===== config.mk =====
export PLATFORM = ihp-sg13g2
export DESIGN_NAME = adc_capture_array
export DESIGN_NICKNAME = d
export VERILOG_FILES = /design/src/rtl/adc_capture_array.sv
export SDC_FILE = /design/constraint.sdc
export NUM_CORES = 1
export LEC_CHECK = 0
export BUFFER_PORTS_ARGS = -buffer_cell sg13g2_buf_2
export CELL_PAD_IN_SITES_DETAIL_PLACEMENT = 2
export CELL_PAD_IN_SITES_GLOBAL_PLACEMENT = 2
export CORE_MARGIN = 20
export CORE_UTILIZATION = 42
export CTS_CLUSTER_DIAMETER = 60
export CTS_CLUSTER_SIZE = 4
export DETAILED_ROUTE_END_ITERATION = 8
export PLACE_DENSITY = 0.85
export SLEW_MARGIN = 5
export SYNTH_ARGS = -nofsm -noshare
export SYNTH_HDL_FRONTEND = slang
export SYNTH_SLANG_ARGS = --single-unit
export TNS_END_PERCENT = 50

===== constraint.sdc =====
create_clock -name clk -period 3.1 [get_ports clk]
set_input_delay 0.62 -clock clk [delete_from_list [all_inputs] [get_ports clk]]
set_output_delay 0.62 -clock clk [all_outputs]
set_load 0.1 [all_outputs]

===== src/rtl/adc_capture_array.sv =====
// Simultaneous-sampling capture engine for NUM_CH serial SAR ADCs sharing one SCLK.
// Optional build macro ADC_CAPTURE_TIMESTAMP_EN adds a frame-start timestamp output.
module adc_capture_array #(
  parameter int NUM_CH     = 4,
  parameter int FRAME_BITS = 16,
  parameter int LEAD_BITS  = 4,
  parameter int DATA_W     = 12,
  parameter int CLK_DIV    = 4,
  parameter int QUIET_CYC  = 8
`ifdef ADC_CAPTURE_TIMESTAMP_EN
  ,
  parameter int TS_W       = 32
`endif
) (
  input  logic                     clk,
  input  logic                     rst,
  input  logic                     enable,
  input  logic                     single_shot,
  input  logic                     trigger,
  input  logic [NUM_CH-1:0]        sdata,
  output logic [NUM_CH-1:0]        cs_n,
  output logic                     sclk,
  output logic [NUM_CH*DATA_W-1:0] samples,
  output logic                     valid,
  input  logic                     ready,
  output logic                     overrun,
  input  logic                     ovr_clr,
  output logic                     busy
`ifdef ADC_CAPTURE_TIMESTAMP_EN
  ,
  output logic [TS_W-1:0]          timestamp
`endif
);

  localparam int BW = $clog2(FRAME_BITS + 1);
  localparam int DW = $clog2(CLK_DIV + 1);
  localparam int QW = $clog2(QUIET_CYC + 1);

  typedef enum logic [1:0] {IDLE, SHIFT, DONE, QUIET} state_t;

  // Handshake: a vector transfers on any rising edge where valid && ready;
  // valid never drops without a transfer and samples are frozen while valid.
  state_t                     state_q, state_d;
  logic [DW-1:0]              div_q, div_d;
  logic                       phase_q, phase_d;
  logic [BW-1:0]              bit_q, bit_d;
  logic [QW-1:0]              quiet_q, quiet_d;
  logic [NUM_CH-1:0]          sdata_q;
  logic [DATA_W-1:0]          shreg_q [NUM_CH];
  logic [DATA_W-1:0]          shreg_d [NUM_CH];
  logic [NUM_CH*DATA_W-1:0]   samples_q, samples_d;
  logic                       valid_q, valid_d;
  logic                       overrun_q, overrun_d;
  logic                       cs_n_q, cs_n_d;
  logic                       sclk_q, sclk_d;
  logic                       in_window;
  int                         bit_idx;

  always_comb begin
    state_d   = state_q;
    div_d     = div_q;
    phase_d   = phase_q;
    bit_d     = bit_q;
    quiet_d   = quiet_q;
    shreg_d   = shreg_q;
    samples_d = samples_q;
    valid_d   = valid_q && !ready;
    overrun_d = overrun_q && !ovr_clr;
    bit_idx   = int'(bit_q);
    in_window = (bit_idx >= LEAD_BITS) && (bit_idx < LEAD_BITS + DATA_W);

    case (state_q)
      IDLE: begin
        div_d   = '0;
        phase_d = 1'b0;
        bit_d   = '0;
        if (single_shot ? trigger : enable) state_d = SHIFT;
      end
      SHIFT: begin
        if (div_q == DW'(CLK_DIV - 1)) begin
          div_d   = '0;
          phase_d = !phase_q;
          if (phase_q) begin
            // End of the low half: capture the bit, then SCLK rises.
            if (in_window) begin
              for (int k = 0; k < NUM_CH; k++)
                shreg_d[k] = (shreg_q[k] << 1) | DATA_W'(sdata_q[k]);
            end
            if (bit_q == BW'(FRAME_BITS - 1)) begin
              bit_d   = '0;
              state_d = DONE;
            end else begin
              bit_d = bit_q + 1'b1;
            end
          end
        end else begin
          div_d = div_q + 1'b1;
        end
      end
      DONE: begin
        if (!valid_q || ready) begin
          for (int k = 0; k < NUM_CH; k++)
            samples_d[k*DATA_W +: DATA_W] = shreg_q[k];
          valid_d = 1'b1;
        end else begin
          overrun_d = 1'b1;
        end
        // Counting down from QUIET_CYC gives QUIET_CYC+1 quiet cycles, so with
        // DONE the gap is QUIET_CYC+2 cycles.
        quiet_d = QW'(QUIET_CYC);
        state_d = QUIET;
      end
      QUIET: begin
        if (quiet_q == '0) state_d = (enable && !single_shot) ? SHIFT : IDLE;
        else               quiet_d = quiet_q - 1'b1;
      end
      default: state_d = IDLE;
    endcase

    cs_n_d = (state_d != SHIFT);
    sclk_d = !((state_d == SHIFT) && phase_d);
  end

  always_ff @(posedge clk or posedge rst) begin
    if (rst) begin
      state_q   <= IDLE;
      div_q     <= '0;
      phase_q   <= 1'b0;
      bit_q     <= '0;
      quiet_q   <= '0;
      sdata_q   <= '0;
      for (int k = 0; k < NUM_CH; k++) shreg_q[k] <= '0;
      samples_q <= '0;
      valid_q   <= 1'b0;
      overrun_q <= 1'b0;
      cs_n_q    <= 1'b1;
      sclk_q    <= 1'b1;
    end else begin
      state_q   <= state_d;
      div_q     <= div_d;
      phase_q   <= phase_d;
      bit_q     <= bit_d;
      quiet_q   <= quiet_d;
      sdata_q   <= sdata;
      shreg_q   <= shreg_d;
      samples_q <= samples_d;
      valid_q   <= valid_d;
      overrun_q <= overrun_d;
      cs_n_q    <= cs_n_d;
      sclk_q    <= sclk_d;
    end
  end

`ifdef ADC_CAPTURE_TIMESTAMP_EN
  logic [TS_W-1:0] ts_cnt_q, ts_cap_q, timestamp_q;

  always_ff @(posedge clk or posedge rst) begin
    if (rst) begin
      ts_cnt_q    <= '0;
      ts_cap_q    <= '0;
      timestamp_q <= '0;
    end else begin
      ts_cnt_q <= ts_cnt_q + 1'b1;
      if (state_q != SHIFT && state_d == SHIFT) ts_cap_q <= ts_cnt_q;
      if (state_q == DONE && (!valid_q || ready)) timestamp_q <= ts_cap_q;
    end
  end

  assign timestamp = timestamp_q;
`endif

  assign cs_n    = {NUM_CH{cs_n_q}};
  assign sclk    = sclk_q;
  assign samples = samples_q;
  assign valid   = valid_q;
  assign overrun = overrun_q;
  assign busy    = (state_q != IDLE);

endmodule


===== ihp-sg13g2_excerpts/config.mk =====
# From ihp-sg13g2/config.mk (excerpt)
# The design's config.mk overrides what is set with ?=.
export DONT_USE_CELLS += \
sg13g2_lgcp_1 \
sg13g2_sighold \
sg13g2_slgcp_1 \
sg13g2_dfrbp_2
export IO_PLACER_V ?= Metal2
export IO_PLACER_H ?= Metal3
export CORE_MARGIN ?= 17.5
export PLACE_DENSITY ?= 0.65
export MIN_ROUTING_LAYER    ?= Metal2
export MAX_ROUTING_LAYER    ?= Metal5

===== ihp-sg13g2_excerpts/tech.lef =====
# From ihp-sg13g2/lef/sg13g2_tech.lef (excerpt)
LAYER Metal1
  TYPE ROUTING ;
  DIRECTION HORIZONTAL ;
  PITCH 0.42 ;
  WIDTH 0.16 ;
END Metal1
LAYER Metal2
  TYPE ROUTING ;
  DIRECTION VERTICAL ;
  PITCH 0.48 ;
  WIDTH 0.20 ;
END Metal2
LAYER Metal3
  TYPE ROUTING ;
  DIRECTION HORIZONTAL ;
  PITCH 0.42 ;
  WIDTH 0.20 ;
END Metal3
LAYER Metal4
  TYPE ROUTING ;
  DIRECTION VERTICAL ;
  PITCH 0.48 ;
  WIDTH 0.20 ;
END Metal4
LAYER Metal5
  TYPE ROUTING ;
  DIRECTION HORIZONTAL ;
  PITCH 0.42 ;
  WIDTH 0.20 ;
END Metal5
# From ihp-sg13g2/lef/sg13g2_stdcell.lef (excerpt)
SITE CoreSite
  CLASS CORE ;
  SIZE 0.48 BY 3.78 ;
END CoreSite

===== ihp-sg13g2_excerpts/setRC.tcl =====
# From ihp-sg13g2/setRC.tcl (excerpt)
# Resistance in kohm and capacitance in pF, per um of wire. Final timing uses extracted values instead.
set_layer_rc -layer Metal2 -resistance 2.53519E-03 -capacitance 1.69121E-04
set_layer_rc -layer Metal3 -resistance 1.54329E-03 -capacitance 1.82832E-04
set_layer_rc -layer Metal4 -resistance 6.31424E-04 -capacitance 1.66454E-04
set_layer_rc -layer Metal5 -resistance 6.84051E-04 -capacitance 8.57431E-05
set_wire_rc -signal -resistance 2.07259E-03 -capacitance 1.73072E-04
set_wire_rc -clock -resistance 2.48603E-03 -capacitance 1.44812E-04

===== ihp-sg13g2_excerpts/cells.lib =====
/* Excerpt of the cell library that the flow read, with its values unchanged. Cells: for some kinds
   of gate, the type with the most instances after synthesis of run 1. It also covers part of the
   worst setup path after layout of run 1. Delay tables are given for some arcs of that path, cut to
   the rows and columns near its slews and loads. Of an arc's conditions, only those that set its
   delay on the path are kept. The other tables are samples, cut to their first index points. Other
   cells, attributes and tables are omitted. */
/* ihp-sg13g2/lib/sg13g2_stdcell_typ_1p20V_25C.lib */
library (sg13g2_stdcell_typ_1p20V_25C) {
  delay_model : table_lookup;
  capacitive_load_unit (1,pf);
  leakage_power_unit : "1pW";
  time_unit : "1ns";
  voltage_unit : "1V";
  nom_temperature : 25;
  nom_voltage : 1.2;
  operating_conditions (sg13g2_stdcell_typ_1p20V_25C) {
    process : 1;
    temperature : 25;
    voltage : 1.2;
  }
  lu_table_template (TIMING_DELAY_7x7ds1) {
    variable_1 : input_net_transition;
    variable_2 : total_output_net_capacitance;
  }
  power_lut_template (passive_POWER_7x1ds1) {
    variable_1 : input_transition_time;
  }
  cell (sg13g2_buf_1) {
    area : 7.2576;
    pin (X) {
      direction : "output";
      function : "A";
      timing () {
        related_pin : "A";
        timing_sense : positive_unate;
        timing_type : combinational;
        cell_fall (TIMING_DELAY_7x7ds1) {
          index_1 ("0.0186, 0.0966, 0.174, 0.3294");
          index_2 ("0.0234, 0.039, 0.0648");
          values ( \
            "0.107891, 0.142774, 0.200168", \
            "0.142136, 0.177085, 0.234525", \
            "0.163464, 0.198522, 0.256115", \
            "0.194589, 0.229552, 0.287209" \
          );
        }
      }
    }
    pin (A) {
      direction : "input";
      capacitance : 0.00226339;
    }
  }
  cell (sg13g2_dfrbpq_1) {
    area : 48.9888;
    cell_leakage_power : 510.516;
    pin (Q) {
      direction : "output";
      function : "IQ";
      timing () {
        related_pin : "CLK";
        timing_sense : non_unate;
        timing_type : rising_edge;
        cell_rise (TIMING_DELAY_7x7ds1) {
          index_1 ("0.0186, 0.0966");
          index_2 ("0.0234, 0.039");
          values ( \
            "0.221556, 0.264872", \
            "0.259702, 0.303134" \
          );
        }
      }
    }
    pin (CLK) {
      direction : "input";
      capacitance : 0.00276968;
      internal_power () {
        rise_power (passive_POWER_7x1ds1) {
          index_1 ("0.0186, 0.0966, 0.174");
          values ( \
            "0.0110468, 0.0106605, 0.0106869" \
          );
        }
      }
    }
    pin (D) {
      direction : "input";
      capacitance : 0.00141962;
    }
    pin (RESET_B) {
      direction : "input";
      capacitance : 0.00508666;
    }
    ff (IQ,IQN) {
      clear : "RESET_B'";
      clocked_on : "CLK";
      next_state : "D";
    }
  }
  cell (sg13g2_mux2_1) {
    area : 18.144;
    cell_leakage_power : 246.339;
    pin (X) {
      direction : "output";
      function : "(!S*A0)+(S*A1)";
      timing () {
        related_pin : "S";
        timing_sense : negative_unate;
        timing_type : combinational;
        when : "(A0 * !A1)";
        cell_rise (TIMING_DELAY_7x7ds1) {
          index_1 ("0.0966, 0.174, 0.3294");
          index_2 ("0.001, 0.0234");
          values ( \
            "0.148863, 0.218209", \
            "0.169573, 0.238893", \
            "0.198968, 0.268352" \
          );
        }
      }
    }
    pin (A0) {
      direction : "input";
      capacitance : 0.00278055;
    }
    pin (A1) {
      direction : "input";
      capacitance : 0.00288461;
    }
    pin (S) {
      direction : "input";
      capacitance : 0.00505031;
    }
  }
  cell (sg13g2_nand2_1) {
    area : 7.2576;
    cell_leakage_power : 81.2456;
    pin (Y) {
      direction : "output";
      function : "!(A*B)";
    }
    pin (A) {
      direction : "input";
      capacitance : 0.00288593;
    }
    pin (B) {
      direction : "input";
      capacitance : 0.00297812;
    }
  }
  cell (sg13g2_nand2_2) {
    area : 10.8864;
    pin (Y) {
      direction : "output";
      function : "!(A*B)";
      timing () {
        related_pin : "A";
        timing_sense : negative_unate;
        timing_type : combinational;
        cell_fall (TIMING_DELAY_7x7ds1) {
          index_1 ("0.0966, 0.174");
          index_2 ("0.0468, 0.078");
          values ( \
            "0.169885, 0.237191", \
            "0.205843, 0.277278" \
          );
        }
      }
    }
    pin (A) {
      direction : "input";
      capacitance : 0.00559162;
    }
    pin (B) {
      direction : "input";
      capacitance : 0.00571313;
    }
  }
  cell (sg13g2_nand3b_1) {
    area : 12.7008;
    pin (Y) {
      direction : "output";
      function : "!(!A_N*B*C)";
      timing () {
        related_pin : "C";
        timing_sense : negative_unate;
        timing_type : combinational;
        cell_fall (TIMING_DELAY_7x7ds1) {
          index_1 ("0.0966, 0.174, 0.3294");
          index_2 ("0.001, 0.0234, 0.039");
          values ( \
            "0.0852217, 0.226951, 0.320666", \
            "0.10193, 0.253028, 0.347963", \
            "0.125252, 0.297875, 0.3982" \
          );
        }
      }
    }
    pin (A_N) {
      direction : "input";
      capacitance : 0.00222256;
    }
    pin (B) {
      direction : "input";
      capacitance : 0.00297309;
    }
    pin (C) {
      direction : "input";
      capacitance : 0.00298984;
    }
  }
  cell (sg13g2_nor2_1) {
    area : 7.2576;
    pin (Y) {
      direction : "output";
      function : "!(A+B)";
      timing () {
        related_pin : "B";
        timing_sense : negative_unate;
        timing_type : combinational;
        cell_rise (TIMING_DELAY_7x7ds1) {
          index_1 ("0.174, 0.3294, 0.6408");
          index_2 ("0.001, 0.0234");
          values ( \
            "0.0706742, 0.236449", \
            "0.0875366, 0.294866", \
            "0.110238, 0.382659" \
          );
        }
      }
    }
    pin (A) {
      direction : "input";
      capacitance : 0.00304068;
    }
    pin (B) {
      direction : "input";
      capacitance : 0.00291906;
    }
  }
}

Cells and area after synthesis of run 1, for the excerpt's cell types
Instances and area
  dfrbpq_1: count 119, area of all instances 5829.7 µm²
  mux2_1: count 97, area of all instances 1760.0 µm²
  nand2_1: count 20, area of all instances 145.2 µm²
  buf_1: count 7, area of all instances 50.8 µm²
  nor2_1: count 7, area of all instances 50.8 µm²
  nand3b_1: count 2, area of all instances 25.4 µm²
  nand2_2: count 1, area of all instances 10.9 µm²
  other types (19): count 68, area of all instances 711.2 µm²
  all cells: count 321, area of all instances 8583.9 µm²

Worst setup path after layout of run 1, arc by arc
Extracted parasitics: loads include the wires, and delays are computed at the effective capacitance, not at the whole load.
Launch
  path kind: register to register
  clock arrival at the launching flip-flop: 0.3623 ns
Arc by arc
  dfrbpq_1: pins CLK -> Q, transitions rise -> rise, input wire delay 0.0000 ns, input transition 0.0268 ns, fanout 6, load capacitance 0.0298 pF, arc delay 0.2431 ns, arrival at the output 0.6054 ns
  nand3b_1: pins C -> Y, transitions rise -> fall, input wire delay 0.0005 ns, input transition 0.1266 ns, fanout 7, load capacitance 0.0290 pF, arc delay 0.2706 ns, arrival at the output 0.8764 ns
  nor2_1: pins B -> Y, transitions fall -> rise, input wire delay 0.0002 ns, input transition 0.2582 ns, fanout 2, load capacitance 0.0138 pF, arc delay 0.1877 ns, arrival at the output 1.0644 ns
  nand2_2: pins A -> Y, transitions rise -> fall, input wire delay 0.0001 ns, input transition 0.1656 ns, fanout 8, load capacitance 0.0548 pF, arc delay 0.2197 ns, arrival at the output 1.2842 ns
  buf_1: pins A -> X, transitions fall -> fall, input wire delay 0.0010 ns, input transition 0.1850 ns, fanout 6, load capacitance 0.0406 pF, arc delay 0.2038 ns, arrival at the output 1.4890 ns
  buf_1: pins A -> X, transitions fall -> fall, input wire delay 0.0009 ns, input transition 0.1316 ns, fanout 7, load capacitance 0.0507 pF, arc delay 0.2123 ns, arrival at the output 1.7022 ns
  mux2_1: pins S -> X, transitions fall -> rise, input wire delay 0.0011 ns, input transition 0.1618 ns, fanout 1, load capacitance 0.0053 pF, arc delay 0.1796 ns, arrival at the output 1.8829 ns
End of the path
  arrival: 1.8830 ns
  required time: 3.3430 ns
  path slack: 1.4600 ns

==> results of run 1 <==
## cells in the mapped netlist
master / n
dfrbpq_1: 119
nand2_1: 20
nand2_2: 1
inv_1: 6
mux2_1: 97
nor4_1: 2
nand2b_1: 4
and2_1: 4
nor3_1: 6
or2_1: 1
nand4_1: 1
nor2b_1: 4
buf_1: 7
nor2_1: 7
or3_1: 1
o21ai_1: 10
a221oi_1: 1
a21oi_1: 4
nand2b_2: 1
a21o_1: 8
nor3_2: 1
buf_2: 5
nand3b_1: 2
buf_4: 5
buf_8: 2
a22oi_1: 2
## sequential cells by signal, indices dropped and copies added (netlist names)
signal   count
state_q      2
cs_n_q       1
quiet_q      4
overrun      1
bit_q        5
sdata_q      4
samples     48
valid        1
sclk         1
shreg_q     48
phase_q      1
div_q        3
## worst max path at each step
stage | start | end | slack, ps | depth (start not counted)
6_report | div_q[0]$_DFFE_PP0P_ | shreg_q[23]$_DFFE_PP0P_ | 1460 | 6
3_3_place_gp | rst | samples[23]$_DFFE_PP0P_ | 1350 | 6
5_1_grt | div_q[0]$_DFFE_PP0P_ | shreg_q[40]$_DFFE_PP0P_ | 1320 | 6
4_1_cts | div_q[0]$_DFFE_PP0P_ | shreg_q[23]$_DFFE_PP0P_ | 1450 | 6
2_1_floorplan | rst | bit_q[0]$_DFFE_PP0P_ | 230 | 1
3_5_place_dp | rst | samples[32]$_DFFE_PP0P_ | 1280 | 6
## worst max-delay path, delay by kind of cell (launching register included)
| family | cells | cell delay (ps) |
|---|---|---|
| flops | 1 | 240 |
| simple gates | 3 | 680 |
| buf+inv | 2 | 410 |
| mux | 1 | 180 |
## layout make-up
type / instances / area (um2)
repair buffers: 102 / 861.8
clock buffers: 49 / 1504
flip-flops and latches: 119 / 5830
fillers: 1067 / 9155
multi-input cells: 177 / 2506
clock inverters: 9 / 48.99
inverters: 6 / 32.66
## power by group
group / switching (uW) / total, uW / internal (uW)
logic: 24.2 / 33.9 / 9.61
clock network: 640 / 2180 / 1540
registers: 3.82 / 2080 / 2070
## metrics by stage
step | area (um2) | power [uW] | setup slack, ps
floorplan | 8584 | 2117 | 233.4
global placement | 9230 | 2123 | 1349
detailed placement | 9230 | 2125 | 1283
CTS | 10780 | 4299 | 1449
global route | 10780 | 4390 | 1319
finish | 10780 | 4287 | 1460
## per-layer routing
layer,vias up,wire (um)
Metal1,1491,-
Metal2,1481,10630
Metal3,18,6886
Metal4,0,130
Metal5,-,0
## cell families (layout without fill, tap and decap cells)
group                  Yosys count  in the layout  synth area share
flip-flops                     119            119            0.6791
multiplexers                    97             97            0.2050
AND/OR/NAND/NOR                 55             55           0.05601
AO/OA/AOI/OAI                   25             25           0.03085
buffers and inverters           25            166           0.02896
==> run_results.csv, run 1 <==
group,metric,value,unit
sta,finalCritPeriodShare,0.5290,
synthesis,yosysTopAreaCellShare,0.6791,
critical_path,cpMaxStageDelayCell,"nand3b_1",
critical_path,critPathRequiredTime,3340,ps
sta,hold_slack,282.3,ps
sta,hold_violations,0,
clock_network,cts_max_level,5,
critical_path,r2r-end,"shreg_q[23]$_DFFE_PP0P_",
sta,rsz0062_at_grt,"false",
synthesis,yosys_register_bits,119,
synthesis,synth_cell_types,26,
sta,fmax,609.7,MHz
clock_network,postCtsSetupBuffers,0,
global_route,grt.metal2_usage,0.2054,
final_layout,utilization,0.5408,
final_layout,final_cells,462,
critical_path,worstSetupEndpointType,"flip-flop",
synthesis,seq_area_frac_synth,0.6791,
job,maxCapViolCount,0,
clock_network,clkLatencyLatePin,370,ps
critical_path,critPathMostFrequentCell,"buf_1",
route,drc,0,
pwr,powerDensity,397.6,nW/um2
clock_network,cts-resized-gates,0,
synthesis,synth_area_leaders,"dfrbpq_1, mux2_1, nand2_1",
critical_path,cp.arrival,1880,ps
sta,worstMarginPinSlew,355.4,ps
route,drtIter0Drc,126,
clock_network,clockBufferDepth,3,
floorplan,die_h,183.0,um
critical_path,crit_fanout,8,
clock_network,cts_tree,"built",
route,ant_nets,0,
sta,report.final.slew_viol_count,0,
sta,setup_tns,0,ps
placement,hpwl,10700,um
min_path,hold_depth,1,
critical_path,crit_type,"flip-flop to flip-flop",
placement,portBuffers,66,
final_layout,layout-drive-gt1-share,0.2576,
global_route,grt_pass1_wl,27490,um
min_path,hp-class,"flip-flop to flip-flop",
outcome,status,"finished, violations left",
global_route,grt_pass1_vias,3437,
global_route,grt_overflow,0,
clock_network,cts.sinks,119,
global_route,track_usage,0.07362,
global_route,use_metal4,0.0005396,
route,drt_wl_total,17650,um
placement,gp_congestion,0.4919,
sta,setup_viol,0,
sta,drv_fanout,1,
sta,post-route-min-period,1640,ps
global_route,grt.busiest_layer,"Metal2",
placement,placed_cells,404,
floorplan,io_pins,67,
sta,relSlewSlack,0.8583,
synthesis,yosys_warnings,1,
clock_network,root_buffer,"buf_8",
synthesis,netlist_area,8584,um2
synthesis,synth_cells,321,
synthesis,synth.net_count,332,
clock_network,cts_buffers,49,
sta,skew,13.84,ps
synthesis,avgSynthCellArea,26.74,um2
critical_path,crit_path_cell_trace,"nand3b_1, nor2_1, nand2_2, buf_1, buf_1, mux2_1",
floorplan,coreArea,19940,um2
floorplan,num_rows,37,
min_path,min_from,"div_q[2]$_DFFE_PP0P_",
critical_path,rrSetupSlack,1460,ps
route,drt-pass1-iter-count,4,
route,vias_per_cell,6.472,
final_layout,final_cell_mix,"dfrbpq_1, mux2_1, buf_2, buf_1, buf_8",
critical_path,max_stage_delay,270,ps
global_route,antenna_found_initial,0,
floorplan,chipWidth,183.0,um
synthesis,synth_top_area_cell,"dfrbpq_1",
floorplan,dieArea,33470,um2
critical_path,r2r-start,"div_q[0]$_DFFE_PP0P_",
final_layout,final_common_cell,"dfrbpq_1",
critical_path,r2r.worst_path.cells,6,
route,vias,2990,
critical_path,startpoint_type,"flip-flop",
clock_network,clk_pin_slew_worst_paths,30,ps
floorplan,start_util,0.4305,
route,wire_per_inst,38.20,um
min_path,holdPathEnd,"div_q[2]$_DFFE_PP0P_",
clock_network,cts_hold_buf,0,
final_layout,n_antenna_cell,0,
final_layout,area_growth,25.62,%
pwr,ir_drop,2.501,mV
floorplan,taps,0,
global_route,grt_max_degree,17,
global_route,grtUsagemetal3,0.1013,
pwr,p_leak,0.6620,uW
final_layout,fin_nets,466,
outcome,violations,"max-fanout violations",
(Power assumes the default switching activity.)
==> run 2: changes to the inputs <==
--- a/config.mk
+++ b/config.mk
@@ -5,11 +5,12 @@
 export SDC_FILE = /design/constraint.sdc
 export NUM_CORES = 1
 export LEC_CHECK = 0
+export ABC_AREA = 1
 export BUFFER_PORTS_ARGS = -buffer_cell sg13g2_buf_2
 export CELL_PAD_IN_SITES_DETAIL_PLACEMENT = 2
 export CELL_PAD_IN_SITES_GLOBAL_PLACEMENT = 2
 export CORE_MARGIN = 20
-export CORE_UTILIZATION = 42
+export CORE_UTILIZATION = 39
 export CTS_CLUSTER_DIAMETER = 60
 export CTS_CLUSTER_SIZE = 4
 export DETAILED_ROUTE_END_ITERATION = 8
==> constraint.sdc (replaced) <==
create_clock -name clk -period 1.7 [get_ports clk]
set_input_delay 0.34 -clock clk [delete_from_list [all_inputs] [get_ports clk]]
set_output_delay 0.34 -clock clk [all_outputs]
set_load 0.1 [all_outputs]
==> run 2 against run 1 <==
  * First-iteration DRC count rose by 37%
  * Setup slack got worse by 1200 ps
  * Wire length up 1.5%
  * Total power grew 80%
  * The flow still finishes with violations (max-fanout violations)
  * Largest power group unchanged
  * Clock skew decreased by 4.7 ps
  * Clock-buffer cell count unchanged
==> run_results.csv, run 2 <==
group,metric,value,unit
outcome,status,"finished, violations left",
outcome,violations,"max-fanout violations",
floorplan,io_pins,67,
clock_network,clkLatencyLatePin,360,ps
sta,setup_viol,0,
critical_path,worstSetupEndpointType,"flip-flop",
floorplan,die_h,188.6,um
final_layout,final_cells,620,
route,wl_metal4,182,um
floorplan,num_rows,38,
sta,fmax,692.1,MHz
clock_network,cts_tree,"built",
min_path,hold_depth,1,
final_layout,final_common_cell,"dfrbpq_1",
final_layout,area_growth,26.95,%
clock_network,cts_max_level,5,
final_layout,layout-drive-gt1-share,0.1952,
final_layout,fin_nets,624,
global_route,grt_overflow,0,
synthesis,yosys_warnings,1,
pwr,internal_power,6597,uW
route,wire_per_inst,28.90,um
pwr,ir_drop,10.91,mV
route,routed.top_layer,"Metal4",
critical_path,r2r-start,"state_q[0]$_DFF_PP0_",
final_layout,final_cell_mix,"dfrbpq_1, nand2_1, o21ai_1, inv_1, buf_2",
floorplan,dieArea,35560,um2
route,drt_wl_total,17920,um
critical_path,critPathRequiredTime,1910,ps
critical_path,crit_type,"flip-flop to flip-flop",
placement,placed_cells,562,
critical_path,rrSetupSlack,260,ps
synthesis,synth.net_count,473,
pwr,share_seq_of_total_power,0.489,
critical_path,r2r-end,"shreg_q[47]$_DFFE_PP0P_",
synthesis,synth_top_area_cell,"dfrbpq_1",
synthesis,seq_area_frac_synth,0.6771,
route,routedLengthmetal2,10650,um
critical_path,crit_buf_inv,3,
synthesis,synth_top_flop_cell,"dfrbpq_1",
synthesis,avgSynthCellArea,18.63,um2
min_path,min_from,"sdata[2]",
final_layout,utilization,0.5130,
pwr,power.clock.fraction,0.502,
synthesis,netlist_area,8609,um2
placement,hpwl,12700,um
clock_network,clockBufferDepth,3,
clock_network,cts_buffers,49,
floorplan,chipWidth,188.6,um
route,vias_per_cell,5.805,
sta,report.final.slew_viol_count,0,
critical_path,startpoint_type,"flip-flop",
synthesis,synth_cell_types,20,
route,vias,3599,
sta,skew,9.169,ps
critical_path,crit_fanout,8,
pwr,power_switching_share,0.1474,
route,metal3_length,7084,um
clock_network,clk_pin_slew_worst_paths,20,ps
placement,place_ws,282.2,ps
min_path,holdPathEnd,"sdata_q[2]$_DFF_PP0_",
sta,worstMarginPinSlew,256.6,ps
final_layout,n_antenna_cell,0,
placement,portBuffers,66,
sta,finalCritPeriodShare,0.8500,
critical_path,crit_path_cell_trace,"inv_2, nor2_2, nand3_1, nand2b_1, buf_1, buf_1, o21ai_1",
critical_path,cp.arrival,1660,ps
global_route,grt_pass1_vias,4060,
sta,setup_tns,0,ps
synthesis,yosysTopAreaCellShare,0.6771,
critical_path,max_stage_delay,240,ps
global_route,antenna_found_initial,0,
synthesis,synth_area_leaders,"dfrbpq_1, o21ai_1, nand2_1",
global_route,grt_max_degree,17,
placement,gp_congestion,0.5247,
synthesis,synthTopCellsByCount,"dfrbpq_1, nand2_1, o21ai_1",
pwr,powerDensity,708.0,nW/um2
pwr,pwr-share-comb,0.009,
synthesis,yosysMostFrequentCell,"dfrbpq_1",
sta,relSlewSlack,0.8977,
critical_path,critPathTopFamily,"simple AND/OR/NAND/NOR gates",
sta,setup_ws,255.1,ps
critical_path,cpMaxStageDelayCell,"nand2b_1",
sta,hold_slack,65.79,ps
floorplan,coreArea,21300,um2
pwr,p_leak,0.7141,uW
clock_network,cts-resized-gates,0,
global_route,grt_pass1_wl,28430,um
synthesis,synth_cells,462,
final_layout,fillers,1287,
clock_network,postCtsSetupBuffers,0,
sta,post-route-min-period,1445,ps
clock_network,root_buffer,"buf_8",
pwr,netSwitchingPower,1140,uW
sta,hold_violations,0,
global_route,track_usage,0.06912,
route,drt-pass1-iter-count,4,
clock_network,cts.sinks,119,
route,drtIter0Drc,172,
critical_path,r2r.worst_path.cells,7,
job,maxCapViolCount,0,
route,drc,0,
critical_path,critPathMostFrequentCell,"buf_1",
clock_network,cts_hold_buf,0,
floorplan,taps,0,
floorplan,start_util,0.4041,
synthesis,yosys_register_bits,119,
min_path,hp-class,"input port to flip-flop",
route,ant_nets,0,
sta,drv_fanout,1,
sta,rsz0062_at_grt,"false",
[run 2: cell types whose count changed after synthesis, sizes merged, moves of 2 or more]
cell    before  now
a22oi        2    0
nand2       21  101
a21oi        4   14
nor3         7    2
a21o         8    1
nor2         7   16
inv          6   63
o21ai       10   97
nor4         2    0
nand2b       5    7
nand3        0    8
buf         19   25
and2         4    0
mux2        97    4
[run 2: final cells by class]
cell class / instances / area [um2] / share of cell area
clock buffers: 49 / 1504 / 0.1376
clock inverters: 9 / 48.99 / 0.004482
inverters: 63 / 346.6 / 0.03171
multi-input cells: 255 / 2154 / 0.1970
flip-flops and latches: 119 / 5830 / 0.5334
repair buffers: 125 / 1047 / 0.09578
[run 2: how the worst max path moves through the flow]
stage / startpoint / to / slack [ps] / cells past startpoint
after floorplan: rst / bit_q[0]$_DFFE_PP0P_ / 110 / 1
after global placement: state_q[0]$_DFF_PP0_ / shreg_q[12]$_DFFE_PP0P_ / 400 / 8
after detailed placement: state_q[0]$_DFF_PP0_ / shreg_q[14]$_DFFE_PP0P_ / 280 / 7
after CTS: state_q[1]$_DFF_PP0_ / busy / 220 / 3
after global routing: div_q[0]$_DFFE_PP0P_ / shreg_q[47]$_DFFE_PP0P_ / 60 / 7
final: state_q[0]$_DFF_PP0_ / shreg_q[47]$_DFFE_PP0P_ / 260 / 7
[run 2: per-stage QoR]
stage / area, um2 / power [uW]
6_report: 10930 / 7738
5_1_grt: 10930 / 7907
3_3_place_gp: 9377 / 3876
2_1_floorplan: 8611 / 3850
3_5_place_dp: 9377 / 3880
4_1_cts: 10930 / 7771
[run 2: routing by layer]
layer	up-vias	global-route usage
Metal1	1879	-
Metal2	1691	0.1877
Metal3	29	0.09924
Metal4	0	0
Metal5	-	0
[run 2: logic make-up (layout without fill, tap and decap cells)]
logic type	count (synthesis)	after routing	synth area share
flip-flops	119	119	0.6771
multiplexers	4	4	0.008430
buffers and inverters	88	246	0.07271
AO/OA/AOI/OAI	112	112	0.1184
AND/OR/NAND/NOR	138	138	0.1216
XOR/XNOR	1	1	0.001686
[run 2: power groups by stage]
stage	clock network (uW)	logic, uW	registers, uW
6_report	3880	68.4	3780
5_1_grt	4050	76.0	3780
4_1_cts	3920	69.9	3780
3_5_place_dp	0	67.5	3810
3_3_place_gp	0	64.5	3810
2_1_floorplan	0	34.0	3820
